===== src/rtl/qr_pkg.sv =====
// rtl/qr_pkg.sv - shared constants and FSM encoding for the QR arbiter
package qr_pkg;

  localparam int DATA_LENGTH = 13;
  localparam int NUM_COL     = 8;
  localparam int BEAT_W      = DATA_LENGTH * 4;
  localparam int IDX_W       = $clog2(NUM_COL);

  localparam logic [1:0] ST_IDLE = 2'd0;
  localparam logic [1:0] ST_READ = 2'd1;
  localparam logic [1:0] ST_CAL  = 2'd2;
  localparam logic [1:0] ST_WB   = 2'd3;

  typedef logic [BEAT_W-1:0] beat_t;
  typedef logic [IDX_W-1:0]  idx_t;

endpackage


===== src/rtl/qr_result_buf.sv =====
// rtl/qr_result_buf.sv - 8-entry result buffer, one write port, one async read port
import qr_pkg::*;

module qr_result_buf (
  input  logic  clk,
  input  logic  we,
  input  idx_t  wr_idx,
  input  beat_t wr_data,
  input  idx_t  rd_idx,
  output beat_t rd_data
);

  beat_t mem_q [NUM_COL];

  always_ff @(posedge clk) begin
    if (we) begin
      mem_q[wr_idx] <= wr_data;
    end
  end

  assign rd_data = mem_q[rd_idx];

endmodule


===== src/rtl/qr_arbiter.sv =====
// rtl/qr_arbiter.sv - two-requester round-robin front end for a shared QR_CORDIC engine
import qr_pkg::*;

module qr_arbiter #(
  parameter int TBITS       = 64,
  parameter int CAL_TIMEOUT = 255
) (
  input  logic             clk,
  input  logic             rst,
  input  logic [51:0]      req0_data_dout,
  input  logic             req0_empty_n,
  output logic             req0_read,
  input  logic [51:0]      req1_data_dout,
  input  logic             req1_empty_n,
  output logic             req1_read,
  output logic             eng_valid,
  output logic [51:0]      eng_in,
  input  logic             eng_out_valid,
  input  logic [51:0]      eng_out,
  output logic [TBITS-1:0] osif_data_din,
  output logic             osif_last_din,
  output logic             osif_user_din,
  input  logic             osif_full_n,
  output logic             osif_write,
  output logic             err_timeout
);

  localparam int TMO_W = $clog2(CAL_TIMEOUT + 1);

  logic [1:0]       state_q, state_d;
  logic             gnt_q, gnt_d;
  logic             last_q, last_d;
  idx_t             beat_q, beat_d;
  idx_t             res_q, res_d;
  idx_t             wr_q, wr_d;
  logic [TMO_W-1:0] tmo_q, tmo_d;
  logic             err_q, err_d;
  logic             buf_valid_q, buf_valid_d;

  logic  sel_en;
  beat_t sel_data;
  logic  buf_we;
  beat_t buf_rd;

  qr_result_buf u_buf (
    .clk     (clk),
    .we      (buf_we),
    .wr_idx  (res_q),
    .wr_data (eng_out),
    .rd_idx  (wr_q),
    .rd_data (buf_rd)
  );

  assign sel_en   = gnt_q ? req1_empty_n   : req0_empty_n;
  assign sel_data = gnt_q ? req1_data_dout : req0_data_dout;

  always_comb begin
    state_d       = state_q;
    gnt_d         = gnt_q;
    last_d        = last_q;
    beat_d        = beat_q;
    res_d         = res_q;
    wr_d          = wr_q;
    tmo_d         = tmo_q;
    err_d         = 1'b0;
    buf_valid_d   = buf_valid_q;
    buf_we        = 1'b0;
    req0_read     = 1'b0;
    req1_read     = 1'b0;
    eng_valid     = 1'b0;
    eng_in        = '0;
    osif_write    = 1'b0;
    osif_data_din = '0;
    osif_last_din = 1'b0;
    osif_user_din = 1'b0;

    case (state_q)
      ST_IDLE: begin
        // last_q holds the id served last, so the other one wins a tie
        if (req0_empty_n || req1_empty_n) begin
          state_d = ST_READ;
          gnt_d   = (req0_empty_n && req1_empty_n) ? ~last_q : req1_empty_n;
          beat_d  = '0;
        end
      end
      ST_READ: begin
        req0_read = ~gnt_q;
        req1_read = gnt_q;
        if (sel_en) begin
          eng_valid = 1'b1;
          eng_in    = sel_data;
          beat_d    = beat_q + 3'd1;
          if (beat_q == 3'd7) begin
            state_d = ST_CAL;
            res_d   = '0;
            tmo_d   = '0;
          end
        end
      end
      ST_CAL: begin
        if (eng_out_valid) begin
          buf_we = 1'b1;
          res_d  = res_q + 3'd1;
          tmo_d  = '0;
          if (res_q == 3'd7) begin
            state_d     = ST_WB;
            wr_d        = '0;
            buf_valid_d = 1'b1;
          end
        end else if (tmo_q == TMO_W'(CAL_TIMEOUT - 1)) begin
          err_d       = 1'b1;
          state_d     = ST_IDLE;
          last_d      = gnt_q;
          res_d       = '0;
          tmo_d       = '0;
          buf_valid_d = 1'b0;
        end else begin
          tmo_d = tmo_q + TMO_W'(1);
        end
      end
      default: begin
        osif_write    = osif_full_n & buf_valid_q;
        osif_data_din = TBITS'(buf_rd);
        osif_last_din = (wr_q == 3'd7);
        osif_user_din = gnt_q;
        if (osif_write) begin
          wr_d = wr_q + 3'd1;
          if (wr_q == 3'd7) begin
            state_d     = ST_IDLE;
            last_d      = gnt_q;
            buf_valid_d = 1'b0;
          end
        end
      end
    endcase

    // reset kills any in-flight beat on the same cycle
    if (rst) begin
      buf_we        = 1'b0;
      req0_read     = 1'b0;
      req1_read     = 1'b0;
      eng_valid     = 1'b0;
      eng_in        = '0;
      osif_write    = 1'b0;
      osif_data_din = '0;
      osif_last_din = 1'b0;
      osif_user_din = 1'b0;
    end
  end

  assign err_timeout = err_q & ~rst;

  always_ff @(posedge clk) begin
    if (rst) begin
      state_q     <= ST_IDLE;
      gnt_q       <= 1'b0;
      last_q      <= 1'b1;
      beat_q      <= '0;
      res_q       <= '0;
      wr_q        <= '0;
      tmo_q       <= '0;
      err_q       <= 1'b0;
      buf_valid_q <= 1'b0;
    end else begin
      state_q     <= state_d;
      gnt_q       <= gnt_d;
      last_q      <= last_d;
      beat_q      <= beat_d;
      res_q       <= res_d;
      wr_q        <= wr_d;
      tmo_q       <= tmo_d;
      err_q       <= err_d;
      buf_valid_q <= buf_valid_d;
    end
  end

endmodule

===== config.mk =====
export PLATFORM = ihp-sg13g2
export DESIGN_NAME = qr_arbiter
export DESIGN_NICKNAME = d
export VERILOG_FILES = /design/src/rtl/qr_pkg.sv /design/src/rtl/qr_result_buf.sv /design/src/rtl/qr_arbiter.sv
export SDC_FILE = /design/constraint.sdc
export NUM_CORES = 1
export LEC_CHECK = 0
export BUFFER_PORTS_ARGS = -buffer_cell sg13g2_buf_2
export CORE_MARGIN = 20
export CORE_UTILIZATION = 29
export CTS_CLUSTER_DIAMETER = 30
export CTS_CLUSTER_SIZE = 6
export DETAILED_ROUTE_END_ITERATION = 7
export HOLD_SLACK_MARGIN = 0.15
export PLACE_DENSITY = 0.45
export SKIP_CTS_REPAIR_TIMING = 1
export SLEW_MARGIN = 40
export SYNTH_ARGS = -nofsm -noshare
export SYNTH_HDL_FRONTEND = slang
export SYNTH_SLANG_ARGS = --single-unit

===== constraint.sdc =====
create_clock -name clk -period 1.3 [get_ports clk]
set_input_delay 0 -clock clk [delete_from_list [all_inputs] [get_ports clk]]
set_output_delay 0 -clock clk [all_outputs]
set_load 0.01 [all_outputs]

==> results of run 1 <==
[cell usage in the layout (no fill, tap or decap), drive strengths merged, types with 5 or more instances in the layout]
cell	instances
or3	7
dfrbpq	442
nand3	11
tiehi	442
nor3	9
mux4	104
nand2b	59
nand3b	5
a21oi	122
buf	758
o21ai	17
tielo	12
and2	58
nor2	76
nor2b	7
dlygate4sd3	58
nand2	63
mux2	418
inv	89
[sequential cells by signal (all words and copies together), names as in the netlist, 2 cells and up, named ones only]
| signal | flops |
|---|---|
| u_buf.mem_q | 416 |
| beat_q | 3 |
| tmo_q | 8 |
| wr_q | 3 |
| res_q | 3 |
| state_q | 2 |
[power groups by stage]
| stage | Combinational, mW | Sequential [mW] | Clock [mW] |
|---|---|---|---|
| 4_1_cts | 0.686 | 18.5 | 31.7 |
| 3_5_place_dp | 0.685 | 18.6 | 0 |
| 6_report | 0.945 | 18.5 | 31.4 |
| 3_3_place_gp | 0.676 | 18.6 | 0 |
| 5_1_grt | 1.05 | 18.5 | 32.4 |
| 2_1_floorplan | 0.422 | 18.6 | 0 |
[through the flow]
step | total power, mW | setup WS, ps
2_1_floorplan | 19.0 | 42.1
3_3_place_gp | 19.3 | -92.9
3_5_place_dp | 19.3 | -72.6
4_1_cts | 50.8 | -496
5_1_grt | 51.9 | -224
6_report | 50.8 | -91.4
[final timing paths]
| path | to | cells past startpoint | slack, ps |
|---|---|---|---|
| min reg2reg | buf_valid_q | 2 | 310 |
| min | u_buf.mem_q[5][22] | 3 | 230 |
| max reg2reg | u_buf.mem_q[2][13] | 10 | -90 |
| max | osif_data_din[16] | 7 | -90 |
[cells by family after synthesis]
kind of cell	after synthesis	synth area share
buffers and inverters	208	0.0751
and+or+nand+nor	307	0.0662
other	2	0.000360
xor gates and xnor gates	5	0.00180
muxes	522	0.287
DFF	442	0.538
AOI/OAI and AO/OA	141	0.0319
[area by class of cell]
class,instances,share of cell area
Sequential cell,442,0.355
Multi-Input combinational cell,975,0.264
Timing Repair Buffer,600,0.160
Clock buffer,216,0.158
Tie cell,454,0.0540
Clock inverter,83,0.00832
Inverter,6,0.000773
[worst register-to-register path, delay by kind of cell (launching register included)]
| family | cells | stage delay [ps] |
|---|---|---|
| multiplexers | 1 | 160 |
| AND/OR/NAND/NOR | 4 | 420 |
| flip-flops | 1 | 180 |
| buffers and inverters | 5 | 510 |
[Yosys cell counts, types with 7 or more instances]
cell             count
sg13g2_buf_2        25
sg13g2_buf_4        12
sg13g2_buf_8        27
sg13g2_and2_1       58
sg13g2_nand3_1      11
sg13g2_dfrbpq_1    442
sg13g2_buf_1       113
sg13g2_a21oi_1     122
sg13g2_buf_16       25
sg13g2_nor2_2        7
sg13g2_nand2_1      62
sg13g2_o21ai_1      17
sg13g2_nand2b_1     58
sg13g2_mux4_1      104
sg13g2_mux2_1      418
sg13g2_or3_1         7
sg13g2_nor2_1       69
[routing by layer]
metal,vias up,track usage
Metal1,8011,-
Metal2,6562,0.145
Metal3,119,0.116
Metal4,4,0.000245
Metal5,-,0
==> results.txt, run 1 <==
----------------------------------------------------
[Place]
  Placed Area ... 0.0465 sq mm
  Global placer's final weighted congestion ... 0.617
  Detailed-placement wirelength estimate ... 63,100 um
  Buffers added on ports ... 272
  Inst Count DP ... 2,357

[Drt]
  Drt pass-1 iters ... 4
  Max layer used ... Metal5
  Length of routed wiring on Metal2 ... 44,400 um
  Number of antenna-violating nets in the routed design ... 0
  Total Metal3 wirelength after detailed routing ... 41,600 um
  Number of design-rule violations left by the first detailed-router iteration ... 415
  Total Wirelength ... 86,700 um
  WL/cell ... 31.2 um
  Total vias in the final route ... 14,700
  Detailed-routed wire length on Metal4 ... 720 um
  Avg Vias per Cell ... 5.29
  Total DRC errors in the routed layout ... 0

[Global route]
  Combined global-route utilization of all metal layers ... 0.0649
  Total congestion overflow after global routing ... 0
  Number of antenna violations at the first check in global routing ... 0
  Maximum number of pins on one net before global-route repair ... 17
  Wire length of the first global-routing pass ... 127,000 um
  Via count of the first global-routing pass ... 16,200

[Timing]
  Hold slack ... 226 ps
  Total count of hold-check failures in the final report ... 0
  Measured slew at the worst slew-check pin ... 252 ps
  Fin crit share ... 1.07
  Final setup slack of the worst path ... -91.4 ps
  Top achievable clock speed ... 719 MHz
  Max-fanout violation count ... 1
  Final critical-path required period ... 1390 ps
  Relative slew slack ... 0.900
  Total negative slack for setup checks ... -14,800 ps
  Unrepaired setup endpoints after global routing ... true
  Final count of negative-setup-slack endpoints ... 326
  Slew Limit Fails ... 0
  Largest clock skew in the final design ... 10.6 ps

[Synth]
  Top cell type's share of synthesized area ... 0.538
  Part of the Yosys area used for sequential elements ... 0.538
  Main flop type after synthesis ... sg13g2_dfrbpq_1
  YS warnings ... 1
  FF+latch count, synth ... 442
  Synthesized instance count ... 1,627
  Synthesized cell area ... 0.0403 sq mm
  Main area contributors after synthesis ... sg13g2_dfrbpq_1, sg13g2_mux2_1, sg13g2_mux4_1, sg13g2_buf_16, sg13g2_a21oi_1
  Dominant cell type by area after synthesis ... sg13g2_dfrbpq_1
  Number of distinct library cell variants in the gate-level netlist after synthesis ... 38
  Mean instance size in the synthesized netlist ... 24.7 sq um

[Worst setup path]
  Master of the slowest instance on the critical path ... sg13g2_dfrbpq_2
  Endpoint kind of the worst setup timing path ... primary output
  Worst path most repeated cell ... sg13g2_buf_16
  CP Max Fanout ... 8
  Delay of the slowest cell on the worst path ... 240 ps
  CP Launch Type ... register
  Required @ worst endpoint ... 1300 ps
  R2r startpoint ... state_q[0]
  Sequence of cells on the critical path ... buf_8 > buf_16 > buf_16 > mux4_1 > nand2b_1 > a21oi_2 > buf_2
  Family with the most delay on the worst path ... buffers and inverters
  Path type of the worst setup path ... reg -> out
  Data arrival, critical path ... 1390 ps
  Total buffers and inverters traversed by the critical path ... 4

[Pwr]
  PwrDens ... 833 mW/mm^2
  Maximum VDD drop ... 56.1 mV
  Switching share of power ... 0.158
  Static leakage power ... 5350 nW
  Switching power ... 8.03 mW
  Sequential cell fraction of total power ... 0.363
  Total internal power ... 42.8 mW
  Combinational fraction of design power ... 0.019
  Share of total power in the clock network ... 0.618

[Clock network]
  Clock transition at the register clock pins on the worst setup and hold paths after CTS ... 20 ps
  Largest buffer count on any clock path ... 4
  Number of H-tree levels ... 5
  Clock sink total ... 442
  Worst skew pair latency ... 400 ps
  Number of buffers created by CTS ... 203
  CTS tree ... built
  CTS root buf ... sg13g2_buf_16

[Layout]
  Count of fill cells added during filler insertion ... 7,615
  Count of placed standard cells in the final layout, fillers left out ... 2,776
  Area delta synth->final ... 51.6%
  Antenna Cells ... 0
  Multi-input combinational cell area ... 0.0161 sq mm
  Sequential cell area in the final layout ... 0.0217 sq mm
  Final #Nets ... 2,844
  Final non-filler cell area ... 0.0610 sq mm
  Fraction of layout cells with a size suffix above 1 ... 0.309
  Fraction of the core area covered by cells at the end of the flow ... 0.447

[Floorplanning]
  Die X ... 413 um
  Taps Inserted ... 0
  Initial core utilization ... 0.295
  Total die area ... 0.170 sq mm
  I/O Pins ... 285
  Standard-cell rows ... 97
  Die boundary height ... 413 um
  Total core area ... 0.136 sq mm

[Outcome]
  Result of the run ... complete, but fails checks
  Violated checks ... max-fanout violations, negative setup slack

[Min path]
  Class of the worst hold path ... in -> reg
  Hold path startpoint ... eng_out[22]

[Flow run]
  Count of maximum capacitance violations ... 0

----------------------------------------------------
No activity file was read; power rests on OpenSTA's default activity.
==> run 2: changes to the inputs <==
- CELL_PAD_IN_SITES_DETAIL_PLACEMENT: not set -> 0
- CELL_PAD_IN_SITES_GLOBAL_PLACEMENT: not set -> 1
- CTS_BUF_LIST: not set -> sg13g2_buf_4 sg13g2_buf_8
- PLACE_DENSITY: 0.45 -> 0.51
==> run 2 against run 1 <==
The run still ends with max-fanout violations, negative setup slack unresolved. Worst setup slack lost 85 ps. First-iteration DRC count grew 7.0%. Fmax shrank 5.7%. Utilization shrank 2.2 points. Wire length grew 1.4%. Sequential cell count is the same.
==> results.txt, run 2 (same netlist as run 1, synthesis figures left out) <==
----------------------------------------------------
[Drt]
  Total vias in the final route ... 15,100 (+2.8%)
  Drt pass-1 iters ... 4 (unchanged)
  Total Wirelength ... 87,900 um (+1.4%)
  Avg Vias per Cell ... 5.23 (-1.2%)
  Number of design-rule violations left by the first detailed-router iteration ... 444 (+7.0%)
  Number of antenna-violating nets in the routed design ... 0 (unchanged)
  Total Metal3 wirelength after detailed routing ... 41,300 um (-0.55%)
  Detailed-routed wire length on Metal4 ... 375 um (-48%)
  Length of routed wiring on Metal2 ... 46,200 um (+4.1%)
  Total DRC errors in the routed layout ... 0 (unchanged)
  WL/cell ... 30.4 um (-2.5%)

[Layout]
  Most common library cell in the layout ignoring fill and taps ... sg13g2_tiehi
  Registers with the highest flip-flop counts ... u_buf.mem_q x416, tmo_q x8
  Final non-filler cell area ... 0.0580 sq mm (-4.9%)
  Most used cells in the layout excluding fill and tap cells ... sg13g2_tiehi, sg13g2_dfrbpq_1, sg13g2_mux2_1
  Final #Nets ... 2,940 (+3.4%)
  Count of placed standard cells in the final layout, fillers left out ... 2,888 (+4.0%)
  Register name with the most flops ... u_buf.mem_q
  Antenna Cells ... 0 (unchanged)
  Area delta synth->final ... 44.2%
  Flip-flop count of the largest register after layout ... 416 (unchanged)
  Fraction of layout cells with a size suffix above 1 ... 0.307 (-0.00193)

[Timing]
  Largest clock skew in the final design ... 10.4 ps (-0.190 ps)
  Relative slew slack ... 0.913 (+0.0134)
  Final count of negative-setup-slack endpoints ... 208 (-36%)
  Total count of hold-check failures in the final report ... 0 (unchanged)
  Max-fanout violation count ... 1 (unchanged)
  Slew Limit Fails ... 0 (unchanged)
  Final critical-path required period ... 1480 ps (+84.6 ps)
  Unrepaired setup endpoints after global routing ... true
  Top achievable clock speed ... 678 MHz (-5.7%)
  Fin crit share ... 1.14 (+0.0651)
  Measured slew at the worst slew-check pin ... 218 ps (-33.7 ps)
  Total negative slack for setup checks ... -13,680 ps (+1120 ps)
  Final setup slack of the worst path ... -176 ps (-84.6 ps)

[Worst setup path]
  Required @ worst endpoint ... 1300 ps (about the same)
  Total buffers and inverters traversed by the critical path ... 6 (+2)
  Sequence of cells on the critical path ... buf_2 > buf_8 > nor2b_2 > nand3b_1 > buf_8 > buf_16 > buf_16 > nor2_2 > buf_8
  Family with the most delay on the worst path ... buffers and inverters
  Path type of the worst setup path ... reg -> out
  Data arrival, critical path ... 1480 ps (+90 ps)
  Master of the slowest instance on the critical path ... sg13g2_dfrbpq_1
  Worst path most repeated cell ... sg13g2_buf_8
  Delay of the slowest cell on the worst path ... 170 ps (-70 ps)
  CP Launch Type ... register
  Endpoint kind of the worst setup timing path ... primary output
  Setup slack of the most critical reg-to-reg path ... -40 ps (+50 ps)
  CP Max Fanout ... 8 (unchanged)

[Floorplanning]
  I/O Pins ... 285 (unchanged)
  Initial core utilization ... 0.295 (unchanged)
  Total die area ... 0.170 sq mm (unchanged)
  Total core area ... 0.136 sq mm (unchanged)
  Standard-cell rows ... 97 (unchanged)
  Die X ... 413 um (unchanged)
  Die boundary height ... 413 um (unchanged)
  Taps Inserted ... 0 (unchanged)

[Flow run]
  Count of maximum capacitance violations ... 0 (unchanged)

[Global route]
  Wire length of the first global-routing pass ... 125,000 um (-1.1%)
  Total congestion overflow after global routing ... 0 (unchanged)
  Maximum number of pins on one net before global-route repair ... 17 (unchanged)
  Via count of the first global-routing pass ... 16,300 (+0.52%)
  Number of antenna violations at the first check in global routing ... 0 (unchanged)
  Combined global-route utilization of all metal layers ... 0.0643 (-0.000600)

[Outcome]
  Result of the run ... complete, but fails checks
  Violated checks ... max-fanout violations, negative setup slack

[Pwr]
  Maximum VDD drop ... 9.87 mV (-82%)
  PwrDens ... 661 mW/mm^2 (-21%)
  Static leakage power ... 5390 nW (+0.83%)
  Overall power after layout ... 38.4 mW (-25%)

[Clock network]
  CTS root buf ... sg13g2_buf_8
  Clock transition at the register clock pins on the worst setup and hold paths after CTS ... 20 ps (about the same)
  Number of H-tree levels ... 5 (unchanged)
  CTS tree ... built
  Largest buffer count on any clock path ... 4 (unchanged)
  Worst skew pair latency ... 450 ps (+50 ps)
  Number of buffers created by CTS ... 216 (+6.4%)
  Clock sink total ... 442 (unchanged)

[Place]
  Buffers added on ports ... 272 (unchanged)
  Worst slack, placed ... -40.5 ps (+32.1 ps)
  Global placer's final weighted congestion ... 0.572 (-7.2%)
  Detailed-placement wirelength estimate ... 63,000 um (-0.31%)
  Inst Count DP ... 2,363 (+0.25%)
  Placed Area ... 0.0462 sq mm (-0.61%)

[Min path]
  Class of the worst hold path ... in -> reg

----------------------------------------------------
run 2: changes by cell type in the layout (fill, tap and decap cells not counted), moves of 3 or more:
cell	change
sg13g2_a21oi_1	-3
sg13g2_a21oi_2	+3
sg13g2_buf_1	+22
sg13g2_buf_16	-204
sg13g2_buf_2	+14
sg13g2_buf_8	+212
sg13g2_dlygate4sd3_1	+51
sg13g2_inv_1	+12
sg13g2_nand2_1	+9
sg13g2_nand2_2	-9
run 2: final timing paths:
check | start | endpoint | cells past startpoint
max | state_q[1] | eng_in[19] | 9
max reg2reg | state_q[1] | u_buf.mem_q[1][28] | 9
min reg2reg | buf_valid_q | buf_valid_q | 2
min | rst | res_q[2] | 3
run 2: per-stage QoR:
step	hold WS (ps)	util
floorplan	108	-
global placement	221	0.339
detailed placement	213	0.339
CTS	-286	0.383
global route	152	0.426
finish	182	0.426
run 2: layout make-up:
type                    count  area [sq um]
tie cells                 454          3290
fillers                  8031         78400
clock buffers             229          5400
inverters                   6          45.4
multi-input cells         975         16100
flip-flops and latches    442         21700
clock inverters            99           611
repair buffers            683         10900
run 2: report_power, final:
group          internal, mW  switching, mW  total, mW
clock                  13.1           5.74       18.9
sequential             18.4        0.00507       18.4
combinational         0.481          0.534       1.01
total                  32.1           6.28       38.4
run 2: metal layers:
| metal | share of wire | track usage | vias up |
|---|---|---|---|
| Metal4 | 0.0043 | 0 | 0 |
| Metal3 | 0.47 | 0.113 | 74 |
| Metal2 | 0.53 | 0.147 | 6799 |
| Metal5 | 0 | 0 | - |
| Metal1 | - | - | 8228 |
run 2: worst reg2reg max path, delay by kind of cell (launching register included):
family,cells,stage delay (ps)
buffers and inverters,4,480
flip-flops,1,180
multiplexers,1,160
AND/OR/NAND/NOR,4,390
==> run 3: changes to the inputs <==
- CELL_PAD_IN_SITES_DETAIL_PLACEMENT: 0 -> not set
- CELL_PAD_IN_SITES_GLOBAL_PLACEMENT: 1 -> not set
- PLACE_DENSITY: 0.51 -> 0.45
- REMOVE_ABC_BUFFERS: not set -> 1
==> run 3 against run 2 <==
The run still ends with max-fanout violations, negative setup slack unresolved. Design area decreased by 0.82%. Hold slack improved by 19 ps. Critical path depth rose by 1. Worst setup slack got worse by 11 ps. Sequential cell count unchanged. Power shrank 1.7%. Clock-buffer cell count is 8 lower. Highest routed layer is now Metal5. Fmax fell by 0.75%. Clock power fell by 3%. Utilization is 0.35 points lower.
==> results.txt, run 3 (same netlist as run 1, synthesis figures left out) <==
----------------------------------------------------
[Worst setup path]
  Capture instance of the worst register-to-register path ... u_buf.mem_q[0][27]
  Data arrival, critical path ... 1490 ps (about the same)
  R2r startpoint ... state_q[1]
  CP Launch Type ... input port
  Capture point of the worst path ... osif_data_din[3]
  Worst path most repeated cell ... sg13g2_buf_8
  Required @ worst endpoint ... 1300 ps (about the same)
  Critical path launch point ... rst
  Path type of the worst setup path ... in -> out
  Setup slack of the most critical reg-to-reg path ... -90 ps (-50 ps)
  Depth of the most critical reg-to-reg path ... 9 (unchanged)
  Sequence of cells on the critical path ... buf_2 > dlygate4sd3_1 > buf_1 > nand3b_1 > buf_8 > buf_8 > buf_8 > buf_8 > a21oi_2 > buf_2
  Endpoint kind of the worst setup timing path ... primary output
  CP Max Fanout ... 8 (unchanged)
  Delay of the slowest cell on the worst path ... 470 ps (+300 ps)
  Master of the slowest instance on the critical path ... sg13g2_dlygate4sd3_1

[Timing]
  Final critical-path required period ... 1490 ps (+11.2 ps)
  Hold slack ... 201 ps (+19.3 ps)
  Fin crit share ... 1.14 (+0.00863)
  Final setup slack of the worst path ... -187 ps (-11.2 ps)
  Largest clock skew in the final design ... 9.62 ps (-0.768 ps)
  Measured slew at the worst slew-check pin ... 224 ps (+5.72 ps)
  Top achievable clock speed ... 672 MHz (-0.75%)
  Total count of hold-check failures in the final report ... 0 (unchanged)
  Final count of negative-setup-slack endpoints ... 311 (+50%)
  Unrepaired setup endpoints after global routing ... true
  Relative slew slack ... 0.911 (-0.00228)
  Slew Limit Fails ... 0 (unchanged)
  Max-fanout violation count ... 1 (unchanged)

[Drt]
  Number of design-rule violations left by the first detailed-router iteration ... 520 (+17%)
  Total DRC errors in the routed layout ... 0 (unchanged)
  Total Metal3 wirelength after detailed routing ... 38,900 um (-6.0%)
  Length of routed wiring on Metal2 ... 49,600 um (+7.4%)
  WL/cell ... 31.4 um (+3.1%)
  Total vias in the final route ... 15,200 (+0.39%)
  Drt pass-1 iters ... 4 (unchanged)
  Avg Vias per Cell ... 5.33 (+1.9%)
  Number of antenna-violating nets in the routed design ... 0 (unchanged)
  Detailed-routed wire length on Metal4 ... 817 um (+120%)
  Total Wirelength ... 89,300 um (+1.6%)

[Floorplanning]
  Die X ... 413 um (unchanged)
  Initial core utilization ... 0.295 (unchanged)
  Taps Inserted ... 0 (unchanged)
  Die boundary height ... 413 um (unchanged)
  Standard-cell rows ... 97 (unchanged)
  I/O Pins ... 285 (unchanged)
  Total die area ... 0.170 sq mm (unchanged)
  Total core area ... 0.136 sq mm (unchanged)

[Place]
  Global placer's final weighted congestion ... 0.494 (-14%)
  Buffers added on ports ... 272 (unchanged)
  Placed Area ... 0.0461 sq mm (about the same)
  Detailed-placement wirelength estimate ... 65,700 um (+4.3%)

[Clock network]
  Worst skew pair latency ... 430 ps (-20 ps)
  Largest buffer count on any clock path ... 4 (unchanged)
  Number of buffers created by CTS ... 199 (-7.9%)
  Clock sink total ... 442 (unchanged)
  Clock transition at the register clock pins on the worst setup and hold paths after CTS ... 20 ps (about the same)
  CTS root buf ... sg13g2_buf_8
  CTS tree ... built
  Number of H-tree levels ... 5 (unchanged)

[Outcome]
  Result of the run ... complete, but fails checks
  Violated checks ... max-fanout violations, negative setup slack

[Global route]
  Maximum number of pins on one net before global-route repair ... 17 (unchanged)
  Number of antenna violations at the first check in global routing ... 0 (unchanged)
  Via count of the first global-routing pass ... 16,300 (-0.14%)
  Wire length of the first global-routing pass ... 127,000 um (+1.8%)
  Total congestion overflow after global routing ... 0 (unchanged)
  Combined global-route utilization of all metal layers ... 0.0654 (+0.00112)

[Pwr]
  Static leakage power ... 5420 nW (+0.57%)
  Maximum VDD drop ... 12.3 mV (+24%)
  PwrDens ... 655 mW/mm^2 (-0.87%)

[Layout]
  Area delta synth->final ... 43.0%
  Flip-flop count of the largest register after layout ... 416 (unchanged)
  Fraction of layout cells with a size suffix above 1 ... 0.311 (+0.00439)
  Final non-filler cell area ... 0.0576 sq mm (-0.82%)
  Registers with the highest flip-flop counts ... u_buf.mem_q x416, tmo_q x8
  Register name with the most flops ... u_buf.mem_q
  Final #Nets ... 2,903 (-1.3%)
  Most common library cell in the layout ignoring fill and taps ... sg13g2_tiehi
  Most used cells in the layout excluding fill and tap cells ... sg13g2_tiehi, sg13g2_dfrbpq_1, sg13g2_mux2_1
  Antenna Cells ... 0 (unchanged)

[Min path]
  Class of the worst hold path ... in -> reg

[Flow run]
  Count of maximum capacitance violations ... 0 (unchanged)

----------------------------------------------------
run 3: cell count changes in the layout (fill, tap and decap cells not counted), moves of 4 or more:
cell	change
sg13g2_buf_16	+5
sg13g2_nor2_1	+5
sg13g2_dlygate4sd3_1	-30
sg13g2_nor2_2	-5
sg13g2_inv_2	+7
sg13g2_buf_8	-4
sg13g2_inv_1	-22
sg13g2_a21oi_1	+4
sg13g2_a21oi_2	-4
run 3: critical path: cells and delay by family:
| family | cells | cell delay (ps) |
|---|---|---|
| buffers and inverters | 8 | 1180 |
| AOI/OAI and AO/OA | 1 | 80 |
| and+or+nand+nor | 1 | 220 |
run 3: stage by stage:
stage | total power [mW] | util | instances | setup slack, ps | setup TNS (ps)
2_1_floorplan | 18.9 | - | 1877 | -2560 | -522800
3_3_place_gp | 19.3 | 0.338 | 2374 | -175 | -11430
3_5_place_dp | 19.3 | 0.338 | 2375 | -174 | -9830
4_1_cts | 37.6 | 0.380 | 2679 | -436 | -48120
5_1_grt | 38.8 | 0.422 | 2844 | -315 | -53310
6_report | 37.7 | 0.422 | 2844 | -187 | -21690
run 3: worst min path at each step:
stage           startpoint                  to  slack, ps  cells after the start
3_5_place_dp           rst            res_q[2]        220                      2
4_1_cts                rst            res_q[2]       -280                      2
3_3_place_gp           rst            res_q[2]        220                      2
6_report       eng_out[51]  u_buf.mem_q[7][51]        200                      3
2_1_floorplan          rst         err_timeout         40                      1
5_1_grt         eng_out[4]   u_buf.mem_q[6][4]        150                      3
run 3: layout make-up:
cell class	instances	area (sq um)
clock inverters	83	530
fillers	8002	78800
repair buffers	663	10700
multi-input cells	975	16100
tie cells	454	3290
inverters	6	39.9
flip-flops and latches	442	21700
clock buffers	221	5210
run 3: metal layers:
metal / part of all wire / vias up / global-route usage
Metal2: 0.56 / 6885 / 0.159
Metal1: - / 8152 / -
Metal5: 0.000056 / - / 0
Metal4: 0.0092 / 2 / 0.000147
Metal3: 0.44 / 121 / 0.108
run 3: power by group:
group	switching [mW]	internal (mW)	total [mW]
Clock	5.61	12.7	18.3
Combinational	0.545	0.435	0.980
Sequential	0.00498	18.4	18.4
